==> src/rtl/array_17_ctrl.sv <==
// array_17_ctrl: request arbiter and read-response buffer in front of a
// single-port RW0 array (one access per cycle, one-cycle read latency).
// Optional feature macro: ARRAY_17_CTRL_INIT_EN zero-fills the array after reset.
module array_17_ctrl #(
  parameter int unsigned DEPTH  = 64,
  parameter int unsigned ADDR_W = 6,
  parameter int unsigned DATA_W = 50
) (
  input  logic              clock,
  input  logic              reset_n,
  input  logic              wr_valid,
  output logic              wr_ready,
  input  logic [ADDR_W-1:0] wr_addr,
  input  logic [DATA_W-1:0] wr_data,
  input  logic              rd_valid,
  output logic              rd_ready,
  input  logic [ADDR_W-1:0] rd_addr,
  output logic              rsp_valid,
  input  logic              rsp_ready,
  output logic [DATA_W-1:0] rsp_data,
  output logic              init_done,
  output logic              mem_en,
  output logic              mem_wmode,
  output logic [ADDR_W-1:0] mem_addr,
  output logic [DATA_W-1:0] mem_wdata,
  input  logic [DATA_W-1:0] mem_rdata
);

`ifdef ARRAY_17_CTRL_INIT_EN
  localparam bit INIT_EN = 1'b1;
`else
  localparam bit INIT_EN = 1'b0;
`endif

  localparam logic [ADDR_W-1:0] LAST_ADDR = ADDR_W'(DEPTH - 1);

  logic              init_run_q;
  logic              init_done_q;
  logic [ADDR_W-1:0] init_cnt_q;
  logic              init_busy_c;

  logic [DATA_W-1:0] fifo_q [2];
  logic              fifo_wr_ptr_q;
  logic              fifo_rd_ptr_q;
  logic [1:0]        fifo_cnt_q;
  logic              inflight_q;
  logic              rr_wr_first_q;

  logic [1:0]        credit_c;
  logic              pop_c;
  logic              rd_elig_c;
  logic              rd_go_c;
  logic              wr_go_c;
  logic              conflict_c;

  assign init_busy_c = INIT_EN & init_run_q & ~init_done_q;
  assign init_done   = init_done_q;

  assign rsp_valid = (fifo_cnt_q != 2'd0);
  assign rsp_data  = fifo_q[fifo_rd_ptr_q];
  assign pop_c     = rsp_valid & rsp_ready;

  // Reads reserve a FIFO slot at issue; a same-cycle pop frees one.
  assign credit_c   = fifo_cnt_q + 2'(inflight_q);
  assign rd_elig_c  = init_done_q & ((credit_c < 2'd2) | ((credit_c == 2'd2) & pop_c));
  assign rd_ready   = rd_elig_c & (~wr_valid | ~rr_wr_first_q);
  assign wr_ready   = init_done_q & (~(rd_valid & rd_elig_c) | rr_wr_first_q);
  assign rd_go_c    = rd_valid & rd_ready;
  assign wr_go_c    = wr_valid & wr_ready;
  assign conflict_c = rd_valid & wr_valid & rd_elig_c;

  // Array port mux: init fill, then the granted write or read.
  always_comb begin
    mem_en    = 1'b0;
    mem_wmode = 1'b0;
    mem_addr  = '0;
    mem_wdata = '0;
    if (init_busy_c) begin
      mem_en    = 1'b1;
      mem_wmode = 1'b1;
      mem_addr  = init_cnt_q;
    end else if (wr_go_c) begin
      mem_en    = 1'b1;
      mem_wmode = 1'b1;
      mem_addr  = wr_addr;
      mem_wdata = wr_data;
    end else if (rd_go_c) begin
      mem_en    = 1'b1;
      mem_addr  = rd_addr;
    end
  end

  // Init sequencer: zero-fill walk when enabled, otherwise ready after one edge.
  always_ff @(posedge clock or negedge reset_n) begin
    if (!reset_n) begin
      init_run_q  <= 1'b0;
      init_done_q <= 1'b0;
      init_cnt_q  <= '0;
    end else begin
      init_run_q <= 1'b1;
      if (init_busy_c) begin
        init_cnt_q <= init_cnt_q + ADDR_W'(1);
      end
      if (!INIT_EN || (init_busy_c && (init_cnt_q == LAST_ADDR))) begin
        init_done_q <= 1'b1;
      end
    end
  end

  // In-flight read, response FIFO pointers/occupancy and round-robin pointer.
  always_ff @(posedge clock or negedge reset_n) begin
    if (!reset_n) begin
      inflight_q    <= 1'b0;
      fifo_wr_ptr_q <= 1'b0;
      fifo_rd_ptr_q <= 1'b0;
      fifo_cnt_q    <= 2'd0;
      rr_wr_first_q <= 1'b0;
    end else begin
      inflight_q <= rd_go_c;
      if (inflight_q) begin
        fifo_wr_ptr_q <= ~fifo_wr_ptr_q;
      end
      if (pop_c) begin
        fifo_rd_ptr_q <= ~fifo_rd_ptr_q;
      end
      fifo_cnt_q <= fifo_cnt_q + 2'(inflight_q) - 2'(pop_c);
      if (conflict_c) begin
        rr_wr_first_q <= ~rr_wr_first_q;
      end
    end
  end

  // Capture array read data one cycle after the read was issued.
  always_ff @(posedge clock) begin
    if (inflight_q) begin
      fifo_q[fifo_wr_ptr_q] <= mem_rdata;
    end
  end

endmodule
==> config.mk <==
export PLATFORM = ihp-sg13g2
export DESIGN_NAME = array_17_ctrl
export DESIGN_NICKNAME = d
export VERILOG_FILES = /design/src/rtl/array_17_ctrl.sv
export SDC_FILE = /design/constraint.sdc
export NUM_CORES = 1
export LEC_CHECK = 0
export ABC_AREA = 1
export BUFFER_PORTS_ARGS = -buffer_cell sg13g2_buf_2
export CORE_MARGIN = 20
export CORE_UTILIZATION = 40
export CTS_BUF_LIST = sg13g2_buf_16
export DETAILED_ROUTE_END_ITERATION = 16
export GPL_TIMING_DRIVEN = 0
export PLACE_DENSITY = 0.7
export SLEW_MARGIN = 20
export SYNTH_ARGS = -nofsm -noshare
export SYNTH_HDL_FRONTEND = slang
export SYNTH_SLANG_ARGS = --single-unit
==> constraint.sdc <==
create_clock -name clock -period 1.15 [get_ports clock]
set_input_delay 0.115 -clock clock [delete_from_list [all_inputs] [get_ports clock]]
set_output_delay 0.115 -clock clock [all_outputs]
set_load 0.01 [all_outputs]
==> results of run 1 <==
==> registers in the layout, summed over array words and instances (netlist names) <==
| register | cells |
|---|---|
| fifo_q | 100 |
| fifo_cnt_q | 2 |
| fifo_rd_ptr_q | 1 |
| fifo_wr_ptr_q | 1 |
| inflight_q | 1 |
| init_done | 1 |
| rr_wr_first_q | 1 |
==> worst reg2reg max path, stage delays in order (launching register included) <==
cell	delay (ns)
dfrbpq_2	0.21
buf_2	0.09
nand2_2	0.04
nand2_2	0.03
nand2_2	0.05
buf_1	0.07
buf_1	0.06
buf_2	0.07
a21oi_2	0.06
and2_1	0.11
buf_1	0.08
buf_1	0.07
buf_1	0.07
buf_1	0.06
buf_1	0.07
buf_2	0.07
nand2_2	0.04
xnor2_1	0.09
==> per-stage QoR <==
step / utilization (%) / worst slack, ns / instances
finish: 61.40 / -0.3537 / 967
global route: 61.40 / -0.4772 / 967
CTS: 59.93 / -0.3143 / 962
detailed placement: 54.27 / -0.3536 / 909
global placement: 53.25 / -0.1407 / 876
floorplan: - / -0.01213 / 649
==> layer usage <==
metal	vias to the layer above	GRT usage (%)	routed length [µm]
Metal1	2575	-	-
Metal2	2005	18.50	11780
Metal3	58	14.89	11860
Metal4	2	0	234
Metal5	-	0	3
==> power by group through the flow <==
stage	registers, mW	logic [mW]	clock network [mW]
finish	8.11	5.46	3.29
detailed placement	8.11	4.90	0
global route	8.25	6.06	3.49
global placement	8.07	4.72	0
CTS	8.11	5.24	3.35
floorplan	7.95	2.95	0
==> what timing repair did <==
action | 4_1_cts | 5_1_grt
hold buffers | 0 | 0
setup buffers | 23 | 12
pin swaps | 5 | 6
gates resized for setup | 68 | 59
setup endpoints to repair | 167 | 162
==> worst max path at each step <==
stage / endpoint / cells past startpoint
4_1_cts: mem_wdata[3] / 13
5_1_grt: mem_wdata[37] / 13
6_report: mem_wdata[13] / 13
2_1_floorplan: mem_wdata[30] / 12
3_3_place_gp: mem_wdata[20] / 13
3_5_place_dp: mem_wdata[12] / 14
==> kinds of logic after synthesis <==
group	share of synthesized area [%]
AOI/OAI and AO/OA	9.506
muxes	9.320
and+or+nand+nor	17.33
other	0.07456
DFF	53.85
xor gates and xnor gates	0.7456
buffers and inverters	9.171
==> cell type report <==
| type | count | area, µm² |
|---|---|---|
| fillers | 1260 | 9076 |
| flip-flops and latches | 107 | 5249 |
| multi-input cells | 345 | 3631 |
| repair buffers | 289 | 3081 |
| clock buffers | 17 | 771.1 |
| tie cells | 101 | 733.0 |
| plain buffers | 35 | 551.6 |
| inverters | 58 | 341.1 |
| clock inverters | 15 | 81.65 |
==> cell usage in the layout, fill, tap and decap left out <==
cell and n:
buf_2 247, nand2_1 112, dfrbpq_1 103, o21ai_1 101, tiehi 101, inv_1 69, nor2b_2 50, mux2_1 50
buf_1 37, buf_16 29, buf_8 19, nand2_2 11, buf_4 9, nand4_1 7, dfrbpq_2 4, xnor2_1 3
nor2_2 2, nand3_1 2, inv_4 2, and2_1 2, xor2_1 2, inv_2 1, inv_8 1, a21oi_2 1
nor2b_1 1, nand2b_1 1
==> impl_metrics.csv, run 1 <==
group,metric,value,unit
place,numPortBuffers,227,
clock_tree,cts_tree,"built",
place,placed_area,12760,µm²
setup_path,crit_family,"buffers and inverters",
cells_and_area,n_antenna_cell,0,
power_and_ir_drop,leakagePower,679.2,nW
logic_synthesis,synth_top_cell_by_area,"dfrbpq_1",
setup_path,ff2ff_setup_slack,-0.32,ns
setup_path,r2r-start,"fifo_cnt_q[0]",
clock_tree,cts.htree.levels,4,
logic_synthesis,ys_types,25,
hold_path,min_path_type,"in -> reg",
setup_path,worstPathArrival,1.39,ns
power_and_ir_drop,switching_share,24.68,%
sta,worstMarginPinSlew,0.1978,ns
sta,final_hold_viol_count,0,
cells_and_area,syn2layout_area_growth,48.33,%
setup_path,worst_setup_path_start_kind,"flop",
logic_synthesis,synth.most_common_cell,"nand2_1",
place,routabilityCongestion,0.6574,
sta,fin_worst_skew,0.006554,ns
power_and_ir_drop,p_per_area,1168,nW/µm²
power_and_ir_drop,power,16.87,mW
place,hpwl,18930,µm
setup_path,cp_slowest_cell,"dfrbpq_2",
route,drtPass1Iterations,4,
setup_path,cp.required,1.03,ns
logic_synthesis,ys.flop_type,"dfrbpq_1",
global_routing,grt_max_degree,17,
sta,tns,-19.50,ns
setup_path,r2r_end,"rr_wr_first_q",
power_and_ir_drop,power.internal,12.71,mW
sta,fmax,0.6650,GHz
floorplanning,tap-cell-count,0,
global_routing,grt_pass1_vias,5110,
sta,slew_viol_final,0,
floorplanning,io-pin-count,229,
clock_tree,cts_buffers,17,
route,wire_per_inst,24.69,µm
power_and_ir_drop,power.clock.fraction,19.5,%
logic_synthesis,syn_area,9734,µm²
clock_tree,clock-sinks,107,
route,ant_nets,0,
logic_synthesis,synth_top_cells_by_count,"nand2_1, dfrbpq_1, o21ai_1",
route,via_count,4640,
logic_synthesis,seq_area_frac_synth,53.85,%
cells_and_area,final_area,14440,µm²
power_and_ir_drop,p_seq_share,48.1,%
setup_path,worstSetupStartpoint,"fifo_cnt_q[0]",
sta,final.min_clock_period,1.504,ns
global_routing,antenna_found_initial,0,
floorplanning,die_w,196,µm
floorplanning,coreArea,23510,µm²
global_routing,track_usage,8.265,%
floorplanning,die_area,38420,µm²
clock_tree,worstSkewPairLatency,0.22,ns
sta,fin_ws,-0.3537,ns
cells_and_area,final_net_count,1071,
sta,drv_fanout,1,
setup_path,cp_cell_sequence,"xnor2_1 > nand2_2 > nand2_2 > nand4_1 > buf_4 > inv_4 > nor2_2 > nand2_2 > buf_16 > buf_16 > buf_16 > nor2b_2 > buf_2",
setup_path,crit_path_end_kind,"output pin",
logic_synthesis,ys_seq_elements,107,
job,maxCapViolCount,0,
power_and_ir_drop,p_switching,4.163,mW
clock_tree,clock_path_buffers,2,
sta,final.period_utilization,130.8,%
power_and_ir_drop,pwr-share-comb,32.4,%
global_routing,grt_pass1_wl,35960,µm
run_status,status,"finished, violations left",
setup_path,slowest_delay,0.21,ns
route,vias_per_cell,4.798,
logic_synthesis,post-synth-top-area-fraction,53.85,%
sta,whs,0.08485,ns
route,drt_wl_total,23880,µm
floorplanning,start_util,41.40,%
setup_path,critPathKind,"reg -> out",
setup_path,path_max_fanout,8,
sta,rsz0062_at_grt,"yes",
route,drt_iter0_drc,172,
sta,finalSetupViolations,62,
logic_synthesis,syn_inst,549,
run_status,violations,"max-fanout violations, negative setup slack",
logic_synthesis,yosysWarnings,1,
route,remaining_drc_errors,0,
clock_tree,cts-root-buf,"buf_16",
hold_path,hold_end,"fifo_q[1][43]",
floorplanning,fp.dieH,196,µm
floorplanning,fp-row-count,40,
power_and_ir_drop,ir_drop,12.52,mV
sta,relSlewSlack,92.11,%
cells_and_area,drive_gt1_share,38.88,%
global_routing,gr-total-overflow,0,
setup_path,critPathBufInv,6,
setup_path,rr_worst_depth,17,
clock_tree,path_clk_slew,0.03,ns
logic_synthesis,ys_top_cells_by_area,"dfrbpq_1, o21ai_1, mux2_1",
hold_path,hp-start,"mem_rdata[43]",
hold_path,min_path_cells,3,
logic_synthesis,avgSynthCellArea,17.73,µm²
Power figures use the tool's default switching activity.
==> inputs of run 2 (changes only) <==
--- a/config.mk
+++ b/config.mk
@@ -13,6 +13,7 @@
 export DETAILED_ROUTE_END_ITERATION = 16
 export GPL_TIMING_DRIVEN = 0
 export PLACE_DENSITY = 0.7
+export RECOVER_POWER = 100
 export SLEW_MARGIN = 20
 export SYNTH_ARGS = -nofsm -noshare
 export SYNTH_HDL_FRONTEND = slang
==> run 2 against run 1 <==
The flow still finishes with violations (max-fanout violations, negative setup slack); global-route usage unchanged; via count is the same; critical path depth stayed put; hold slack unchanged; die area stayed put; critical path type unchanged; register-to-register slack is essentially flat; sequential share of layout area hardly changed.
==> impl_metrics.csv, run 2 (synthesized netlist as in run 1, its figures left out) <==
group,metric,value,unit
clock_tree,cts-root-buf,"buf_16",
run_status,violations,"max-fanout violations, negative setup slack",
power_and_ir_drop,ir_drop,12.52,mV
setup_path,r2r_end,"rr_wr_first_q",
place,dp_slack,-0.3536,ns
cells_and_area,mostFrequentLayoutCells,"buf_2, nand2_1, dfrbpq_1",
sta,whs,0.08485,ns
clock_tree,cts_hold_buf,0,
hold_path,hp-start,"mem_rdata[43]",
cells_and_area,n_antenna_cell,0,
floorplanning,coreArea,23510,µm²
clock_tree,cts_tree,"built",
job,maxCapViolCount,0,
route,wire_per_inst,24.69,µm
sta,drv_fanout,1,
setup_path,cp_slowest_cell,"dfrbpq_2",
hold_path,min_path_type,"in -> reg",
setup_path,crit_family,"buffers and inverters",
setup_path,r2r-start,"fifo_cnt_q[0]",
floorplanning,die_w,196,µm
setup_path,critPathBufInv,6,
clock_tree,worstSkewPairLatency,0.22,ns
place,dpl.cell_count,909,
place,hpwl,18930,µm
global_routing,antenna_found_initial,0,
power_and_ir_drop,p_per_area,1169,nW/µm²
route,drtPass1Iterations,4,
clock_tree,cts.htree.levels,4,
route,wl_metal3,11850,µm
setup_path,critPathKind,"reg -> out",
setup_path,path_max_fanout,8,
sta,fin_worst_skew,0.006554,ns
global_routing,grt_pass1_wl,35960,µm
sta,relSlewSlack,91.59,%
place,routabilityCongestion,0.6574,
setup_path,rr_worst_depth,17,
hold_path,hold_end,"fifo_q[1][43]",
cells_and_area,layout_commonest_cell,"buf_2",
floorplanning,fp-row-count,40,
cells_and_area,seqCellArea,5249,µm²
route,vias_per_cell,4.798,
floorplanning,io-pin-count,229,
cells_and_area,largest-register,"fifo_q",
global_routing,grt_pass1_vias,5110,
sta,fin_ws,-0.3543,ns
setup_path,worst_setup_path_start_kind,"flop",
setup_path,ff2ff_setup_slack,-0.32,ns
floorplanning,die_area,38420,µm²
cells_and_area,n_fill_cell,1259,
setup_path,cp.required,1.03,ns
clock_tree,cts_buffers,17,
route,drt_wl_total,23880,µm
setup_path,worstPathArrival,1.39,ns
cells_and_area,top_regs,"fifo_q (100), fifo_cnt_q (2)",
cells_and_area,final_net_count,1071,
route,remaining_drc_errors,0,
global_routing,grt_max_degree,17,
cells_and_area,syn2layout_area_growth,48.31,%
sta,final.min_clock_period,1.504,ns
cells_and_area,post-route-util,61.40,%
sta,final_hold_viol_count,0,
route,wl_metal2,11780,µm
clock_tree,clock_path_buffers,2,
setup_path,slowest_delay,0.21,ns
place,numPortBuffers,227,
clock_tree,path_clk_slew,0.03,ns
setup_path,crit_path_end_kind,"output pin",
floorplanning,fp.dieH,196,µm
hold_path,min_path_cells,3,
cells_and_area,largest_reg_flops,100,
cells_and_area,drive_gt1_share,38.78,%
sta,final.period_utilization,130.8,%
cells_and_area,multi_input_area,3631,µm²
sta,fmax,0.6647,GHz
floorplanning,tap-cell-count,0,
clock_tree,clock-sinks,107,
sta,worstMarginPinSlew,0.2109,ns
route,ant_nets,0,
global_routing,track_usage,8.265,%
route,drt_iter0_drc,172,
sta,rsz0062_at_grt,"yes",
route,via_count,4640,
cells_and_area,final_cell_count_no_fill,967,
floorplanning,start_util,41.40,%
setup_path,cp_cell_sequence,"xnor2_1 > nand2_2 > nand2_2 > nand4_1 > buf_4 > inv_4 > nor2_2 > nand2_2 > buf_16 > buf_16 > buf_16 > nor2b_2 > buf_2",
power_and_ir_drop,leakagePower,679.5,nW
setup_path,worstSetupStartpoint,"fifo_cnt_q[0]",
sta,slew_viol_final,0,
route,route.metal4.wl,234,µm
run_status,status,"finished, violations left",
global_routing,gr-total-overflow,0,
sta,finalSetupViolations,62,
==> run 2: timing repair <==
item | CTS | global route
endpoints found under the setup margin | 167 | 162
pin swaps | 5 | 6
gates cloned | 0 | 0
resized for setup | 68 | 59
setup buffers | 23 | 12
==> run 2: worst max path at each step <==
stage,endpoint,cells after the start
after floorplan,mem_wdata[30],12
after global placement,mem_wdata[20],13
after detailed placement,mem_wdata[12],14
after CTS,mem_wdata[3],13
after global routing,mem_wdata[37],13
final,mem_wdata[13],13
==> run 2: tightest hold or removal path, stage by stage <==
cell	delay (ns)
buf_2	0.06
inv_1	0.04
o21ai_1	0.06
==> run 2: layout make-up <==
cell class / instances / share of cell area (%)
Buffer: 35 / 3.821
Clock buffer: 17 / 5.341
Clock inverter: 15 / 0.5655
Inverter: 58 / 2.363
Multi-Input combinational cell: 345 / 25.15
Sequential cell: 107 / 36.36
Tie cell: 101 / 5.077
Timing Repair Buffer: 289 / 21.33
==> run 2: power by group <==
part	internal (mW)	total [mW]	switching (mW)
registers	7.52	8.11	0.592
clock network	2.17	3.29	1.12
logic	3.01	5.46	2.45
total	12.7	16.9	4.16
==> run 2: layer usage <==
layer,up-vias,track usage [%],part of all wire (%)
Metal4,2,0,0.98
Metal3,58,14.89,50
Metal5,-,0,0.013
Metal1,2575,-,-
Metal2,2005,18.50,49
==> run 2: through the flow <==
stage,instance area (µm²),total power [mW],TNS (ns)
after floorplan,10460,10.90,-0.5819
after global routing,14440,17.79,-27.25
after global placement,12520,12.78,-5.891
after detailed placement,12760,13.01,-21.38
final,14440,16.87,-19.54
after CTS,14090,16.70,-17.34
==> inputs of run 3 (changes only) <==
--- a/config.mk
+++ b/config.mk
@@ -6,7 +6,7 @@
 export NUM_CORES = 1
 export LEC_CHECK = 0
 export ABC_AREA = 1
-export BUFFER_PORTS_ARGS = -buffer_cell sg13g2_buf_2
+export BUFFER_PORTS_ARGS = -buffer_cell sg13g2_buf_4
 export CORE_MARGIN = 20
 export CORE_UTILIZATION = 40
 export CTS_BUF_LIST = sg13g2_buf_16
==> constraint.sdc (replaced) <==
create_clock -name clock -period 1.15 [get_ports clock]
set_input_delay 0.1725 -clock clock [delete_from_list [all_inputs] [get_ports clock]]
set_output_delay 0.1725 -clock clock [all_outputs]
set_load 0.01 [all_outputs]
==> run 3 against run 2 <==
The run still ends with max-fanout violations, negative setup slack unresolved; sequential power about the same; power increased by 5.8%; non-clock buffer count increased by 12; largest power group unchanged; cell count increased by 1.2%; global-route usage increased by 0.47 points; largest cell class unchanged; critical endpoint is now fifo_cnt_q[1]; register-to-register slack got worse by 0.14 ns; fmax decreased by 6.7%; sequential share of layout area decreased by 3.2 points.
==> impl_metrics.csv, run 3 (synthesized netlist as in run 1, its figures left out) <==
group,metric,value,unit
setup_path,path_depth,18,
place,routabilityCongestion,0.6609,
cells_and_area,mostFrequentLayoutCells,"buf_4, nand2_1, dfrbpq_1",
global_routing,antenna_found_initial,0,
setup_path,ff2ff_setup_slack,-0.46,ns
cells_and_area,n_antenna_cell,0,
cells_and_area,top_regs,"fifo_q (100), fifo_cnt_q (2)",
clock_tree,clock-sinks,107,
place,hpwl,20400,µm
clock_tree,clock_path_buffers,2,
floorplanning,fp.dieH,196,µm
setup_path,r2r-start,"fifo_cnt_q[0]",
global_routing,grt_pass1_wl,38200,µm
sta,whs,0.1451,ns
sta,fin_ws,-0.4624,ns
global_routing,grt_max_degree,17,
setup_path,critPathKind,"reg -> reg",
cells_and_area,final_net_count,1083,
cells_and_area,multi_input_area,3623,µm²
setup_path,cp_cell_sequence,"xnor2_1 > nand2_2 > nand2_2 > buf_1 > buf_1 > buf_1 > buf_1 > buf_1 > buf_1 > buf_1 > buf_1 > buf_1 > buf_1 > buf_1 > buf_1 > buf_1 > buf_1 > o21ai_1",
floorplanning,die_w,196,µm
cells_and_area,drive_gt1_share,36.67,%
hold_path,hp-start,"rsp_ready",
sta,finalSetupViolations,62,
sta,worstMarginPinSlew,0.2296,ns
floorplanning,tap-cell-count,0,
cells_and_area,layout_commonest_cell,"buf_4",
run_status,violations,"max-fanout violations, negative setup slack",
hold_path,min_path_type,"in -> reg",
sta,rsz0062_at_grt,"yes",
route,ant_nets,0,
cells_and_area,largest-register,"fifo_q",
sta,final.period_utilization,140.2,%
floorplanning,fp-row-count,40,
global_routing,track_usage,8.735,%
setup_path,path_max_fanout,5,
clock_tree,cts.htree.levels,4,
global_routing,grt_pass1_vias,5293,
global_routing,gr-total-overflow,0,
clock_tree,cts_tree,"built",
route,wire_per_inst,25.67,µm
setup_path,crit_top_cell,"buf_1",
sta,slew_viol_final,0,
setup_path,critPathBufInv,14,
setup_path,worstPathArrival,1.71,ns
job,maxCapViolCount,0,
route,vias_per_cell,4.884,
setup_path,r2r_end,"fifo_cnt_q[1]",
clock_tree,cts_hold_buf,0,
route,drt_wl_total,25130,µm
power_and_ir_drop,leakagePower,638.8,nW
route,drt_iter0_drc,147,
floorplanning,start_util,41.40,%
power_and_ir_drop,ir_drop,14.24,mV
route,remaining_drc_errors,0,
setup_path,crit_family,"buffers and inverters",
sta,final_hold_viol_count,0,
setup_path,cp_slowest_cell,"dfrbpq_2",
place,dp_slack,-0.4418,ns
clock_tree,path_clk_slew,0.03,ns
cells_and_area,n_fill_cell,1127,
setup_path,setup.worst_path.end,"fifo_cnt_q[1]",
route,drtPass1Iterations,4,
run_status,status,"finished, violations left",
place,numPortBuffers,227,
power_and_ir_drop,p_per_area,1128,nW/µm²
setup_path,cp.required,1.24,ns
setup_path,rr_worst_depth,18,
cells_and_area,largest_reg_flops,100,
sta,final.min_clock_period,1.612,ns
floorplanning,coreArea,23510,µm²
route,via_count,4781,
sta,fmax,0.6202,GHz
setup_path,crit_path_end_kind,"flop",
clock_tree,cts_buffers,17,
floorplanning,die_area,38420,µm²
clock_tree,cts-root-buf,"buf_16",
cells_and_area,seqCellArea,5249,µm²
cells_and_area,syn2layout_area_growth,62.67,%
sta,relSlewSlack,90.84,%
sta,drv_fanout,1,
clock_tree,worstSkewPairLatency,0.22,ns
setup_path,worst_setup_path_start_kind,"flop",
sta,fin_worst_skew,0.007392,ns
setup_path,slowest_delay,0.21,ns
setup_path,worstSetupStartpoint,"fifo_cnt_q[0]",
floorplanning,io-pin-count,229,
==> run 3: changes by cell type in the layout (fill, tap and decap cells not counted), sizes merged <==
| cell | change |
|---|---|
| buf | +12 |
==> run 3: worst min path at each step <==
stage	endpoint	slack (ns)	cells past startpoint
after floorplan	fifo_wr_ptr_q	0.26	1
after global placement	fifo_wr_ptr_q	0.27	1
after detailed placement	fifo_wr_ptr_q	0.28	1
after CTS	fifo_q[0][3]	0.13	3
after global routing	fifo_q[1][16]	0.13	3
final	fifo_cnt_q[1]	0.15	3
==> run 3: tightest hold or removal path, cell delays in order <==
cell	delay, ns
buf_4	0.06
inv_1	0.03
o21ai_1	0.06
==> run 3: cell type report <==
class,count,share of cell area [%]
Clock inverter,15,0.5156
Clock buffer,17,4.870
Multi-Input combinational cell,345,22.88
Buffer,35,3.598
Sequential cell,107,33.15
Inverter,58,2.097
Timing Repair Buffer,301,28.26
Tie cell,101,4.629
==> run 3: power by group <==
| group | internal (mW) | switching, mW |
|---|---|---|
| Sequential | 7.52 | 0.581 |
| Combinational | 3.88 | 2.62 |
| Clock | 2.17 | 1.08 |
==> run 3: timing repair <==
action | CTS | global route
gates resized for setup | 90 | 28
endpoints found under the setup margin | 174 | 136
setup buffers | 25 | 19
pin swaps | 4 | 3
==> run 3: layer usage <==
layer / GRT usage [%] / vias up / wire, µm
Metal4: 0.1262 / 5 / 239
Metal3: 15.18 / 39 / 12360
Metal1: - / 2603 / -
Metal5: 0 / - / 24
Metal2: 20.16 / 2134 / 12500
==> run 3: through the flow <==
stage,TNS [ns],instance area [µm²],util (%),instances,power [mW]
2_1_floorplan,-3.478,10460,-,649,10.90
3_3_place_gp,-9.756,13760,58.50,876,13.54
3_5_place_dp,-26.78,14000,59.52,909,13.82
4_1_cts,-21.83,15580,66.25,964,17.79
5_1_grt,-31.04,15830,67.34,979,18.80
6_report,-25.12,15830,67.34,979,17.86
